===== src/rtl/mul_div_unit_if.sv =====
// Handshake and result bundle between the EX stage and the multiply/divide unit.
// The EX stage drives the master side; mul_div_unit uses the slave side.
interface mul_div_unit_if #(
  parameter int WIDTH = 32
);
  logic             start;
  logic [2:0]       op;
  logic [WIDTH-1:0] A;
  logic [WIDTH-1:0] B;
  logic             flush;
  logic             busy;
  logic             done;
  logic [WIDTH-1:0] hi;
  logic [WIDTH-1:0] lo;

  modport master (
    output start, op, A, B, flush,
    input  busy, done, hi, lo
  );

  modport slave (
    input  start, op, A, B, flush,
    output busy, done, hi, lo
  );
endinterface


===== src/rtl/mul_div_unit.sv =====
// Iterative multiply/divide unit owning HI/LO. Shift-add multiply and restoring
// divide run on magnitudes, one bit per cycle; signs are applied in FIX.
module mul_div_unit #(
  parameter int WIDTH = 32
) (
  input  logic          clk,
  input  logic          rst_n,
  mul_div_unit_if.slave bus
);
  localparam int CW = $clog2(WIDTH);

  typedef enum logic [1:0] {IDLE, CALC, FIX} state_t;

  state_t             r_state;
  logic [CW-1:0]      r_count;
  logic               r_busy;
  logic               r_done;
  logic               r_fix_ph;
  logic               r_is_div;
  logic               r_neg_res;
  logic               r_neg_rem;
  logic               r_div0;
  logic [WIDTH-1:0]   r_b;
  logic [WIDTH-1:0]   r_hi;
  logic [WIDTH-1:0]   r_lo;
  logic [2*WIDTH-1:0] r_acc;

  logic               w_sgn;
  logic [WIDTH-1:0]   w_abs_a;
  logic [WIDTH-1:0]   w_abs_b;
  logic [WIDTH:0]     w_msum;
  logic [WIDTH:0]     w_dtrial;
  logic [2*WIDTH-1:0] w_mul_next;
  logic [2*WIDTH-1:0] w_div_next;
  logic [2*WIDTH-1:0] w_fixed;

  function automatic logic [WIDTH-1:0] mag(input logic [WIDTH-1:0] x, input logic sgn);
    return (sgn && x[WIDTH-1]) ? (~x + WIDTH'(1)) : x;
  endfunction

  assign w_sgn   = ~bus.op[0];
  assign w_abs_a = mag(bus.A, w_sgn);
  assign w_abs_b = mag(bus.B, w_sgn);

  // Multiply: acc = {partial product, remaining multiplier bits}; r_b holds the multiplicand.
  assign w_msum     = {1'b0, r_acc[2*WIDTH-1:WIDTH]} + (r_acc[0] ? {1'b0, r_b} : '0);
  assign w_mul_next = {w_msum, r_acc[WIDTH-1:1]};

  // Divide: acc = {partial remainder, dividend bits / quotient bits}; r_b holds the divisor.
  assign w_dtrial   = r_acc[2*WIDTH-1:WIDTH-1] - {1'b0, r_b};
  assign w_div_next = w_dtrial[WIDTH] ? {r_acc[2*WIDTH-2:0], 1'b0}
                                      : {w_dtrial[WIDTH-1:0], r_acc[WIDTH-2:0], 1'b1};

  always_comb begin
    w_fixed = r_acc;
    if (!r_is_div) begin
      if (r_neg_res) w_fixed = -r_acc;
    end else begin
      w_fixed[2*WIDTH-1:WIDTH] = r_neg_rem ? -r_acc[2*WIDTH-1:WIDTH] : r_acc[2*WIDTH-1:WIDTH];
      if (r_div0)         w_fixed[WIDTH-1:0] = '1;
      else if (r_neg_res) w_fixed[WIDTH-1:0] = -r_acc[WIDTH-1:0];
    end
  end

  always_ff @(posedge clk) begin
    if (!rst_n) begin
      r_state  <= IDLE;
      r_count  <= '0;
      r_busy   <= 1'b0;
      r_done   <= 1'b0;
      r_fix_ph <= 1'b0;
      r_hi     <= '0;
      r_lo     <= '0;
    end else begin
      r_done <= 1'b0;
      if (bus.flush) begin
        r_state  <= IDLE;
        r_busy   <= 1'b0;
        r_fix_ph <= 1'b0;
      end else begin
        case (r_state)
          IDLE: if (bus.start) begin
            case (bus.op)
              3'b000, 3'b001, 3'b010, 3'b011: begin
                r_is_div  <= bus.op[1];
                r_neg_res <= w_sgn & (bus.A[WIDTH-1] ^ bus.B[WIDTH-1]);
                r_neg_rem <= w_sgn & bus.A[WIDTH-1];
                r_div0    <= (bus.B == '0);
                r_b       <= bus.op[1] ? w_abs_b : w_abs_a;
                r_acc     <= {{WIDTH{1'b0}}, (bus.op[1] ? w_abs_a : w_abs_b)};
                r_count   <= '0;
                r_busy    <= 1'b1;
                r_state   <= CALC;
              end
              3'b100:  r_hi <= bus.A;
              3'b101:  r_lo <= bus.A;
              default: ;
            endcase
          end
          CALC: begin
            r_acc   <= r_is_div ? w_div_next : w_mul_next;
            r_count <= r_count + CW'(1);
            if (r_count == CW'(WIDTH-1)) begin
              r_state  <= FIX;
              r_fix_ph <= 1'b0;
            end
          end
          FIX: begin
            // First FIX cycle corrects signs and releases busy; second publishes HI/LO with done.
            if (!r_fix_ph) begin
              r_acc    <= w_fixed;
              r_busy   <= 1'b0;
              r_fix_ph <= 1'b1;
            end else begin
              r_hi     <= r_acc[2*WIDTH-1:WIDTH];
              r_lo     <= r_acc[WIDTH-1:0];
              r_done   <= 1'b1;
              r_fix_ph <= 1'b0;
              r_state  <= IDLE;
            end
          end
          default: r_state <= IDLE;
        endcase
      end
    end
  end

  assign bus.busy = r_busy;
  assign bus.done = r_done;
  assign bus.hi   = r_hi;
  assign bus.lo   = r_lo;
endmodule


===== src/flat_wrapper.sv =====
// flat-port wrapper written by rule: the top's interface ports become plain ports
module mul_div_unit_flat 
#(
  parameter int WIDTH = 32
)
  (clk, rst_n, bus_start, bus_op, bus_A, bus_B, bus_flush, bus_busy, bus_done, bus_hi, bus_lo);
  mul_div_unit_if #(.WIDTH(WIDTH)) bus_i ();
  input  logic clk;
  input  logic rst_n;
  input wire logic [$bits(bus_i.start)-1:0] bus_start;
  input wire logic [$bits(bus_i.op)-1:0] bus_op;
  input wire logic [$bits(bus_i.A)-1:0] bus_A;
  input wire logic [$bits(bus_i.B)-1:0] bus_B;
  input wire logic [$bits(bus_i.flush)-1:0] bus_flush;
  output wire logic [$bits(bus_i.busy)-1:0] bus_busy;
  output wire logic [$bits(bus_i.done)-1:0] bus_done;
  output wire logic [$bits(bus_i.hi)-1:0] bus_hi;
  output wire logic [$bits(bus_i.lo)-1:0] bus_lo;
  assign bus_i.start = bus_start;
  assign bus_i.op = bus_op;
  assign bus_i.A = bus_A;
  assign bus_i.B = bus_B;
  assign bus_i.flush = bus_flush;
  assign bus_busy = bus_i.busy;
  assign bus_done = bus_i.done;
  assign bus_hi = bus_i.hi;
  assign bus_lo = bus_i.lo;
  mul_div_unit #(.WIDTH(WIDTH)) u_core (.clk(clk), .rst_n(rst_n), .bus(bus_i));
endmodule

===== config.mk =====
export PLATFORM = asap7
export DESIGN_NAME = mul_div_unit_flat
export DESIGN_NICKNAME = d
export VERILOG_FILES = /design/src/rtl/mul_div_unit_if.sv /design/src/rtl/mul_div_unit.sv /design/src/flat_wrapper.sv
export SDC_FILE = /design/constraint.sdc
export NUM_CORES = 1
export LEC_CHECK = 0
export ABC_AREA = 1
export BUFFER_PORTS_ARGS = -buffer_cell BUFx4_ASAP7_75t_R
export CORE_ASPECT_RATIO = 0.75
export CORE_MARGIN = 1.5
export CORE_UTILIZATION = 57
export CORNER = WC
export CTS_CLUSTER_DIAMETER = 40
export DETAILED_ROUTE_END_ITERATION = 8
export PLACE_DENSITY = 0.83
export SYNTH_ARGS = -nofsm -noshare
export SYNTH_HDL_FRONTEND = slang
export SYNTH_SLANG_ARGS = --single-unit

===== constraint.sdc =====
# times in ps, capacitances in fF
create_clock -name clk -period 555 [get_ports clk]
set_clock_uncertainty 15 [all_clocks]
set_input_delay 27.75 -clock clk [delete_from_list [all_inputs] [get_ports clk]]
set_output_delay 27.75 -clock clk [all_outputs]
set_load 1 [all_outputs]

# Word level (Yosys, flattened, before mapping)
# Index checks and enable logic that the tools add are counted.
# Widths: inputs -> output; s select.
[totals]
reg_bits = 174
in_bits = 71
output_inout_bits = 66
[op_classes]
eq_ne = 18
muxes = 40
n_addsub = 8
bitwise = 9
n_reduce_logical = 21
[ops]
columns = ["op", "count"]
rows = [
  ["$mux 32", 14],
  ["$mux 64", 7],
  ["$pmux 64 s3", 1],
  ["$pmux 32 s2", 2],
  ["$add 32x1->32 const B", 2],
  ["$neg 32->32", 2],
  ["$neg 64->64", 1],
  ["$not 32->32", 2],
  ["$add 32x33->33", 1],
  ["$sub 33x32->33", 1],
  ["$logic_not 32->1", 1],
  ["$reduce_and 8->1", 2],
  ["$reduce_and 5->1", 3],
  ["$reduce_and 4->1", 3],
  ["$mux 5", 2],
  ["$ne 2x2->1 const B", 5],
  ["$pmux 5 s2", 1],
  ["$mux 2", 4],
  ["$eq 3x2->1 const B", 2],
  ["$eq 3x3->1 const B", 2],
  ["$mux 1", 6],
  ["$ne 3x1->1 const B", 2],
  ["$pmux 2 s3", 1],
  ["$reduce_bool 2->1", 3],
  ["19 further kinds", 26],
]

# Logic depth before layout (Yosys ltp)
# Gate-level depths: netlist of run 1.
[logic_depth]
depth_word = 7
depth_mapped = 17
depth_no_buf = 15

# Least setup slack after synthesis of run 1
# OpenSTA, ideal clock, no wires.
[synth_timing]
path_kind = "register to register"
startpoint = "register u_core.r_acc[31]"
endpoint = "register u_core.r_acc[45]"
setup_ps = 30.0
slack_ps = -56.9
t_arrival_ps = 566.9
t_required_ps = 510.0
path_buffers = 1
period_less_slack_ps = 611.9
stages_incl_launch_ff = 16
path_cell_list = "DFFHQNx1 > INVx1 > NOR2x1 > FAx1 > OAI21x1 > AOI21x1 > NAND2x1 > AOI21x1 > OAI21x1 > NAND3x2 > AND2x4 > BUFx6f > NAND2x1 > AOI21x1 > OAI21x1 > AOI21x1"
[synth_between]
elab_chain_len = 5
word_cells_on_any_way = 8
cone_classes = "add/sub: 2; mux: 6"
[synth_rtl]
columns = ["item", "line", "source"]
rows = [
  ["from (decl)", "mul_div_unit.sv:26", "logic [2*WIDTH-1:0] r_acc;"],
  ["from (signal assigned)", "mul_div_unit.sv:90", "r_acc <= {{WIDTH{1'b0}}, (bus.op[1] ? w_abs_a : w_abs_b)};"],
  ["from (signal assigned)", "mul_div_unit.sv:101", "r_acc <= r_is_div ? w_div_next : w_mul_next;"],
  ["from (signal assigned)", "mul_div_unit.sv:111", "r_acc <= w_fixed;"],
  ["$neg 64->64", "mul_div_unit.sv:57", "if (r_neg_res) w_fixed = -r_acc;"],
  ["$mux 64", "mul_div_unit.sv:57", ""],
  ["$mux 64", "mul_div_unit.sv:56", "if (!r_is_div) begin"],
  ["$mux 64", "mul_div_unit.sv:110", "if (!r_fix_ph) begin"],
  ["$pmux 64 s3 (*)", "mul_div_unit.sv:81", "case (r_state)"],
]
# Mark *: on every way between the ends. The rest lies on a longest branch, timed or not. The select of a mux whose other input is x is not followed.
# A chain may end at the register's enable or synchronous reset.

# Worst setup path in the final report of run 1
[layout_timing]
startpoint = "register u_core.r_acc[31]"
endpoint = "register u_core.r_acc[42]"
# The elaborated chain is that of the path after synthesis.

==> results.cfg, run 1 <==
[synth]
yosys.area.top_type_share_pct = 16.27
synthCells = 2914
syn_avg_cell_area_um2 = 0.1070
ys_warn_count = 1
yosys-top-cells-area = DFFHQNx1 16%, NAND2x1 9.6%, AOI21x1 9.0%
yosysUniqueCellTypes = 48
mappedNetlistArea_um2 = 311.8
synth_top_area_cell = DFFHQNx1
synthFlopType = DFFHQNx1
async_reset_ff_share_pct = 0
synth-seq-area-share_pct = 16.27
ys_ff_latch = 174
syn-num-nets = 2987

[grt]
grt_start_max_net_pins = 51
grtUsageTotal_pct = 16.03
grt_pass1_wl_mm = 14.13
grt_pass1_vias = 26012
overflow = 0

[setup_path]
r2r_start = u_core.r_acc[31]$_DFFE_PP_
path_max_fanout = 6
r2r_cells = 15
critical_path_class = reg2reg
crit_buf_inv = 2
critPathMostFrequentCell = AOI21x1
critical_path.max_stage_delay_ps = 102
end_kind = flop
cp-start-kind = flop
critPathTopFamily = compound AO/OA/AOI/OAI gates
critPathSlowestCell = DFFHQNx1
r2r_end = u_core.r_acc[42]$_SDFFCE_PN0P_
arrival_ps = 718
path_cells = INVx2 -> NOR2x2 -> FAx1 -> OAI21x1 -> AOI21x1 -> NAND2x1 -> AOI21x1 -> OAI21x1 -> NAND3x2 -> AND2x4 -> BUFx6f -> NAND2x1 -> AOI21x1 -> OAI21x1 -> AOI21x1
cp_data_required_time_ps = 631
reg2reg_slack_ps = -87

[sta]
worst_slack_ps = -87.30
maxSlewHeadroom_pct = 4.989
tightest_slew_ps = 304.0
fmax_mhz = 1557
hold_ws_ps = 0.8712
fin_crit_sh_pct = 115.7
hold_viol_final = 0
drv_slew = 0
min_period_ps = 642.3
setup_tns_ps = -2448
rsz0062_at_grt = yes
setup_viol = 33

[clocking]
clkLatencyLatePin_ps = 126
clockBufferDepth = 2
cts_max_level = 4
clkTransAtPathRegs_ps = 30
tritoncts = done
cts.sinks = 174
cts_made_buffers = 17
ctsRootBufferMaster = BUFx8

[cells_and_area]
multi_input_area_um2 = 225.5
drive_gt1_share_pct = 38.94
stdcell_area_um2 = 371.7
seqCellArea_um2 = 50.78
nFillCells = 2403
area_growth_pct = 19.21
nets = 3535
instances_no_fill = 3661
diodes = 0

[place]
dp_worst_setup_slack_ps = -77.02
place_area_um2 = 353.7
placed_cells = 3534
gp_congestion = 0.6772
place_hpwl_mm = 7.629
port_buffers = 136

[power]
max-vdd-ir-drop_v = 0.004170
p_sw_share_pct = 47.21
p_leak_nw = 4501
p_comb_share_pct = 69.2
seqPwrFrac_pct = 17.0
powerDensity_nw_per_um2 = 6788
p_int_mw = 1.328
p_switching_mw = 1.191
p_clk_share_pct = 13.8

[worst_hold_path]
whs_path_depth = 5
hp-class = in2reg
min_from = bus_B[5]
holdPathEnd = u_core.r_acc[5]$_DFFE_PP_

[flow_run]
maxCapViolations = 0

[route]
vias_per_cell = 7.915
wl_m4_mm = 1.959
drc_errors = 0
vias = 28975
ant_nets = 0
firstDrtPassIters = 4
wl_m3_mm = 4.462
wl_mm = 9.561
m2Wirelength_mm = 2.831
drtIter0Drc = 583
wl_per_cell_um = 2.612

[die]
core-area_um2 = 538.4
initial_utilization_pct = 57.92
ioPinCount = 137
rows = 74
fp.dieH_um = 23.26
dieArea_um2 = 697.9
die_x_um = 30.01

[outcome]
status = finished, violations left
violations = negative setup slack
how the worst max path moves through the flow:
stage / startpoint / to / depth (start not counted)
finish: u_core.r_acc[31]$_DFFE_PP_ / u_core.r_acc[42]$_SDFFCE_PN0P_ / 15
global route: u_core.r_acc[31]$_DFFE_PP_ / u_core.r_acc[38]$_SDFFCE_PN0P_ / 15
CTS: u_core.r_acc[31]$_DFFE_PP_ / u_core.r_acc[38]$_SDFFCE_PN0P_ / 15
detailed placement: u_core.r_acc[31]$_DFFE_PP_ / u_core.r_acc[44]$_SDFFCE_PN0P_ / 15
global placement: u_core.r_acc[31]$_DFFE_PP_ / u_core.r_acc[44]$_SDFFCE_PN0P_ / 15
floorplan: u_core.r_acc[31]$_DFFE_PP_ / u_core.r_acc[35]$_SDFFCE_PN0P_ / 14
power by group through the flow:
| stage | combinational (mW) | clock, mW | sequential (mW) |
|---|---|---|---|
| CTS | 1.71 | 0.344 | 0.429 |
| finish | 1.75 | 0.348 | 0.430 |
| global placement | 1.64 | 0 | 0.438 |
| detailed placement | 1.67 | 0 | 0.439 |
| global route | 1.80 | 0.354 | 0.432 |
| floorplan | 1.27 | 0 | 0.431 |
registers in the layout, indices dropped and copies added, names as in the netlist:
name and count:
u_core.r_count 5, u_core.r_neg_rem 1, u_core.r_neg_res 1, u_core.bus.hi 32
u_core.bus.busy 1, u_core.r_b 32, u_core.r_is_div 1, u_core.r_state 2
u_core.r_acc 64, u_core.r_fix_ph 1, u_core.bus.done 1, u_core.bus.lo 32
u_core.r_div0 1
area by class of cell:
class                   instances  share of cell area [%]
well taps                     186                   1.459
inverters                     388                   4.656
clock inverters                15                   1.145
flip-flops and latches        174                   13.66
multi-input cells            2123                   60.66
repair buffers                758                   16.99
clock buffers                  17                   1.428
stage by stage:
step                power (mW)  util, %
detailed placement       2.109    65.70
floorplan                1.703        -
global route             2.586    69.05
CTS                      2.484    68.80
finish                   2.523    69.05
global placement         2.082    65.70
placed cells by master (no fill, tap or decap), types with 103 or more instances in the layout:
cell / n
BUFx2: 524
INVx1: 373
NAND2x1: 339
NOR2x1: 303
AOI21x1: 240
OAI21x1: 221
AO21x1: 199
DFFHQNx1: 172
OA21x2: 170
BUFx4: 137
XOR2x2: 103
layer usage:
layer | part of all wire (%) | GRT usage (%) | vias to the layer above
M7 | 0 | 0 | -
M6 | 0.37 | 0.6308 | 0
M5 | 2.8 | 3.490 | 21
M4 | 20 | 7.790 | 345
M3 | 47 | 31.39 | 2962
M2 | 30 | 35.16 | 15067
M1 | - | - | 10580
cells in the mapped netlist, types with 8 or more instances:
cell type and number:
BUFx4f 8, OR3x1 47, BUFx3 27, BUFx6f 18, DFFHQNx1 174, INVx1 381
AO21x1 199, NAND2x2 24, AO221x1 18, NAND2x1 342, NOR2x2 15, XNOR2x1 11
AOI22x1 22, NOR2x1 313, AND4x1 17, AND3x1 102, AOI21x1 240, XNOR2x2 29
OA21x2 170, OR2x2 11, NAND3x1 31, OAI21x1 221, AND2x2 87, OA211x2 77
BUFx2 168, XOR2x2 103
worst min-delay path: stages:
cell and delay, ps:
BUFx2 19, BUFx4 33, XOR2x2 45, OAI21x1 21, AOI22x1 14
what timing repair did:
action | in CTS | in global routing
pin swaps | 22 | 13
gates cloned | 1 | 0
hold buffers | 78 | 0
hold endpoints to repair | 84 | 0
resized for setup | 13 | 19
setup buffers | 8 | 8
setup endpoints to repair | 39 | 53
cell families after synthesis:
logic type | synth area share, %
AND/OR/NAND/NOR | 30.34
AO/OA/AOI/OAI | 34.02
buffers and inverters | 11.79
flip-flops | 16.27
XOR/XNOR | 7.406
adder cells (fa/ha/maj) | 0.1730
(Power assumes the default switching activity.)
==> inputs of run 2 (changes only) <==
Settings changed: PLACE_DENSITY 0.83 to unset, PLACE_DENSITY_LB_ADDON set to 0.2.
==> run 2 against run 1 <==
Net effect:
- sequential power hardly changed
- die area stayed put
- register-to-register slack better by 18 ps
- wire length is 1.2% lower
- design area is 1.0% higher
- critical path type unchanged
- non-clock buffer count is 35 higher
- sequential share of layout area is 0.14 points lower
- the flow still finishes with violations (negative setup slack)
- critical endpoint is now u_core.r_acc[63]$_SDFFCE_PN0P_
- first-iteration DRC count is 27% lower
==> results.cfg, run 2 (same netlist as run 1, synthesis figures left out) <==
[place]
placed_cells = 3563
dp_worst_setup_slack_ps = -78.96
place_area_um2 = 355.2
gp_congestion = 0.6865
place_hpwl_mm = 7.632
port_buffers = 136

[setup_path]
critical_path.max_stage_delay_ps = 88
arrival_ps = 700
end_kind = flop
cp_data_required_time_ps = 630
critPathMostFrequentCell = AOI21x1
cp-start-kind = flop
path_max_fanout = 7
path_cells = INVx2 -> NOR2x2 -> FAx1 -> OAI21x1 -> AOI21x1 -> NAND2x1 -> AOI21x1 -> OAI21x1 -> NAND3x2 -> BUFx2 -> AND2x6 -> AOI21x1 -> NAND2x1 -> AOI21x1 -> AOI21x1
critPathSlowestCell = DFFHQNx1
critical_path_class = reg2reg

[outcome]
status = finished, violations left
violations = negative setup slack

[cells_and_area]
most-common-layout-cells = 552 x BUFx2, 366 x INVx1, 329 x NAND2x1
top_register = u_core.r_acc
final_common_cell = BUFx2
instances_no_fill = 3699
diodes = 0
stdcell_area_um2 = 375.6
drive_gt1_share_pct = 40.45
nets = 3573
postLayoutCoreUtil_pct = 69.76
area_growth_pct = 20.44
largest_reg_flops = 64

[sta]
tightest_slew_ps = 288.8
min_period_ps = 624.5
maxSlewHeadroom_pct = 9.756
rsz0062_at_grt = yes
drv_slew = 0
fmax_mhz = 1601
setup_tns_ps = -1908
hold_viol_final = 0
hold_ws_ps = 2.026
fin_crit_sh_pct = 112.5
setup_viol = 33
worst_slack_ps = -69.45

[route]
wl_mm = 9.447
vias = 28632
firstDrtPassIters = 5
wl_per_cell_um = 2.554
drtIter0Drc = 428
ant_nets = 0
vias_per_cell = 7.740
drc_errors = 0

[grt]
overflow = 0
grt_pass1_wl_mm = 13.96
grtUsageTotal_pct = 15.88
grt_pass1_vias = 25498
grt_start_max_net_pins = 42

[flow_run]
maxCapViolations = 0

[die]
initial_utilization_pct = 57.92
die_x_um = 30.01
rows = 74
dieArea_um2 = 697.9
core-area_um2 = 538.4
ioPinCount = 137
fp.dieH_um = 23.26

[clocking]
cts_max_level = 4
clkLatencyLatePin_ps = 123
cts_made_buffers = 17
clkTransAtPathRegs_ps = 25
ctsRootBufferMaster = BUFx8
tritoncts = done
clockBufferDepth = 2
cts.sinks = 174

[worst_hold_path]
hp-class = in2reg

[power]
p_leak_nw = 4558
max-vdd-ir-drop_v = 0.004614
powerDensity_nw_per_um2 = 6861
finalPower_mw = 2.577
## run 2: path summary, 6_finish.rpt
check,slack [ps],startpoint,to,cells past startpoint
min,2,bus_B[5],u_core.r_acc[5]$_DFFE_PP_,5
min reg2reg,86,u_core.r_count[1]$_SDFFE_PN0P_,u_core.r_count[1]$_SDFFE_PN0P_,2
max,-69,u_core.r_acc[31]$_DFFE_PP_,u_core.r_acc[63]$_SDFFCE_PN0P_,15
max reg2reg,-69,u_core.r_acc[31]$_DFFE_PP_,u_core.r_acc[63]$_SDFFCE_PN0P_,15
## run 2: timing repair
action,4_1_cts,5_1_grt
cloned,2,2
hold endpoints to repair,87,0
resized for setup,38,37
endpoints found under the setup margin,41,42
hold buffers,73,0
setup buffers,13,15
pin swaps,15,21
## run 2: layer usage
layer  track usage (%)  up-vias  wire [um]
M7                   0        -          0
M1                   -    10658          -
M2               36.95    15344       3173
M5               2.208        2        186
M3               31.07     2444       4337
M4               7.044      184       1749
M6                   0        0          0
## run 2: layout make-up
cell class,instances,area (um^2)
Clock buffer,18,5.745
Clock inverter,14,3.718
Tap cell,186,5.424
Inverter,388,17.47
Multi-Input combinational cell,2126,227.2
Fill cell,2907,162.8
Sequential cell,174,50.78
Timing Repair Buffer,793,65.23
## run 2: where the power goes
group          switching (mW)  total, mW  internal (mW)
clock                   0.161      0.355          0.194
combinational           0.993       1.79          0.797
sequential             0.0508      0.427          0.376
total                    1.21       2.58           1.37
## run 2: worst max-delay path: cells and delay by family (launching register included)
family / cells / cell delay [ps]
adders and majority gates: 1 / 53
DFF: 1 / 88
buffers and inverters: 2 / 77
and+or+nand+nor: 5 / 164
AOI/OAI and AO/OA: 7 / 196
==> inputs of run 3 (changes only) <==
Settings changed: CORE_MARGIN 1.5 to unset.
==> run 3 against run 2 <==
Net effect:
- the run still ends with negative setup slack unresolved
- non-clock buffer count up 33
- first-iteration DRC count up 31%
- clock-buffer cell count fell by 1
- register-to-register slack barely moved
- critical endpoint is now u_core.r_acc[56]$_SDFFCE_PN0P_
- hold slack got worse by 0.77 ps
- via count fell by 0.38%
- core utilization increased by 0.74 points
- cell count increased by 0.84%
- flip-flop and latch count did not move
- largest power group unchanged
==> results.cfg, run 3 (same netlist as run 1, synthesis figures left out) <==
[place]
place_hpwl_mm = 7.691
port_buffers = 136
gp_congestion = 0.6696
dp_worst_setup_slack_ps = -55.84
placed_cells = 3566

[setup_path]
critPathMostFrequentCell = OAI21x1
path_max_fanout = 5
critical_path.max_stage_delay_ps = 88
crit_buf_inv = 4
critical_path_class = reg2reg
cp-start-kind = flop
critical_path_depth = 17
critPathSlowestCell = DFFHQNx1
path_cells = INVx2 -> NOR2x2 -> FAx1 -> OAI21x1 -> AOI21x1 -> NAND2x1 -> AOI21x1 -> OAI21x1 -> NAND3x2 -> BUFx3 -> NAND2x2 -> BUFx6f -> BUFx4f -> OAI21x1 -> NOR2x1 -> OAI21x1 -> AOI21x1
r2r_start = u_core.r_acc[31]$_DFFE_PP_
r2r_end = u_core.r_acc[56]$_SDFFCE_PN0P_
reg2reg_slack_ps = -69
critPathTopFamily = compound AO/OA/AOI/OAI gates
r2r_cells = 17
cp_data_required_time_ps = 646
end_kind = flop
arrival_ps = 716

[sta]
setup_tns_ps = -1935
min_period_ps = 624.2
worst_slack_ps = -69.25
fin_crit_sh_pct = 112.5
maxSlewHeadroom_pct = 22.06
fmax_mhz = 1602
rsz0062_at_grt = yes
drv_slew = 0
tightest_slew_ps = 249.4
setup_viol = 38
hold_viol_final = 0

[cells_and_area]
diodes = 0
most-common-layout-cells = 563 x BUFx2, 363 x INVx1, 324 x NAND2x1
multi_input_area_um2 = 227.3
instances_no_fill = 3730
final_common_cell = BUFx2
nets = 3604
drive_gt1_share_pct = 41.20
seqCellArea_um2 = 50.78
postLayoutCoreUtil_pct = 70.50
nFillCells = 2903
largest_reg_flops = 64
area_growth_pct = 21.72
top_register = u_core.r_acc

[grt]
grt_pass1_wl_mm = 13.94
grtUsageTotal_pct = 17.06
grt_start_max_net_pins = 70
grt_pass1_vias = 25543
overflow = 0

[outcome]
status = finished, violations left
violations = negative setup slack

[route]
firstDrtPassIters = 6
drtIter0Drc = 559
vias_per_cell = 7.647
drc_errors = 0
ant_nets = 0
wl_per_cell_um = 2.515
wl_mm = 9.380
vias = 28524

[die]
initial_utilization_pct = 57.92
core-area_um2 = 538.4
rows = 74
dieArea_um2 = 645.6
ioPinCount = 137
fp.dieH_um = 22.26
die_x_um = 29.01

[clocking]
clkLatencyLatePin_ps = 123
cts.sinks = 174
cts_max_level = 4
clockBufferDepth = 2
clkTransAtPathRegs_ps = 26
tritoncts = done
cts_made_buffers = 17
ctsRootBufferMaster = BUFx8

[worst_hold_path]
min_from = bus_B[7]
hp-class = in2reg
whs_path_depth = 5
holdPathEnd = u_core.r_acc[7]$_DFFE_PP_

[power]
max-vdd-ir-drop_v = 0.004321
powerDensity_nw_per_um2 = 6882
p_leak_nw = 4637
finalPower_mw = 2.612

[flow_run]
maxCapViolations = 0
run 3: changes by cell type in the layout (fill, tap and decap cells not counted), moves of 5 or more:
cell | before | now
BUFx3 | 73 | 83
BUFx6f | 24 | 29
AND3x2 | 11 | 6
BUFx2 | 552 | 563
NAND2x1 | 329 | 324
NAND2x2 | 37 | 42
BUFx12f | 2 | 7
run 3: power breakdown:
part           switching [mW]  total [mW]  internal [mW]  leakage (nW)
sequential             0.0487       0.425          0.376           506
clock                   0.164       0.346          0.183           157
combinational            1.00        1.84          0.832          3970
run 3: area by class of cell:
class | count | area share, %
multi-input cells | 2123 | 59.88
repair buffers | 826 | 18.23
flip-flops and latches | 174 | 13.38
inverters | 388 | 4.602
well taps | 186 | 1.429
clock buffers | 17 | 1.398
clock inverters | 15 | 1.064
repair inverters | 1 | 0.02305
run 3: worst max-delay path by stage:
stage	startpoint	to	slack [ps]
4_1_cts	u_core.r_acc[0]$_DFFE_PP_	u_core.r_acc[54]$_SDFFCE_PN0P_	-55
3_3_place_gp	u_core.r_acc[0]$_DFFE_PP_	u_core.r_acc[42]$_SDFFCE_PN0P_	-59
3_5_place_dp	u_core.r_acc[0]$_DFFE_PP_	u_core.r_acc[42]$_SDFFCE_PN0P_	-56
2_1_floorplan	u_core.r_acc[31]$_DFFE_PP_	u_core.r_acc[35]$_SDFFCE_PN0P_	-40
6_report	u_core.r_acc[31]$_DFFE_PP_	u_core.r_acc[56]$_SDFFCE_PN0P_	-69
5_1_grt	u_core.r_acc[31]$_DFFE_PP_	u_core.r_acc[56]$_SDFFCE_PN0P_	-84
run 3: stage by stage:
stage / hold WS [ps] / area [um^2]
3_3_place_gp: 61.64 / 355.6
2_1_floorplan: 30.80 / 312.6
6_report: 1.255 / 379.6
4_1_cts: 1.282 / 375.6
5_1_grt: 0.6841 / 379.6
3_5_place_dp: 62.14 / 355.6
run 3: layer usage:
metal	wire length (um)	global-route usage (%)	part of all wire, %	vias up
M1	-	-	-	10720
M2	3137	40.09	33	15193
M3	4303	32.70	46	2399
M4	1748	8.157	19	202
M5	187	2.377	2.0	8
M6	2	0	0.021	2
M7	0	0	0	-
run 3: worst reg2reg max path, stage delays in order, from the launching register on:
cell and delay (ps):
DFFHQNx1 88, INVx2 29, NOR2x2 24, FAx1 50, OAI21x1 31, AOI21x1 28
NAND2x1 25, AOI21x1 35, OAI21x1 35, NAND3x2 29, BUFx3 38, NAND2x2 21
BUFx6f 36, BUFx4f 36, OAI21x1 23, NOR2x1 25, OAI21x1 22, AOI21x1 21
run 3: timing repair:
item,4_1_cts,5_1_grt
gates resized for setup,51,52
gates cloned,3,2
setup buffers,36,18
pin swaps,63,54
setup endpoints to repair,34,43
hold buffers,75,0
hold endpoints to repair,87,0
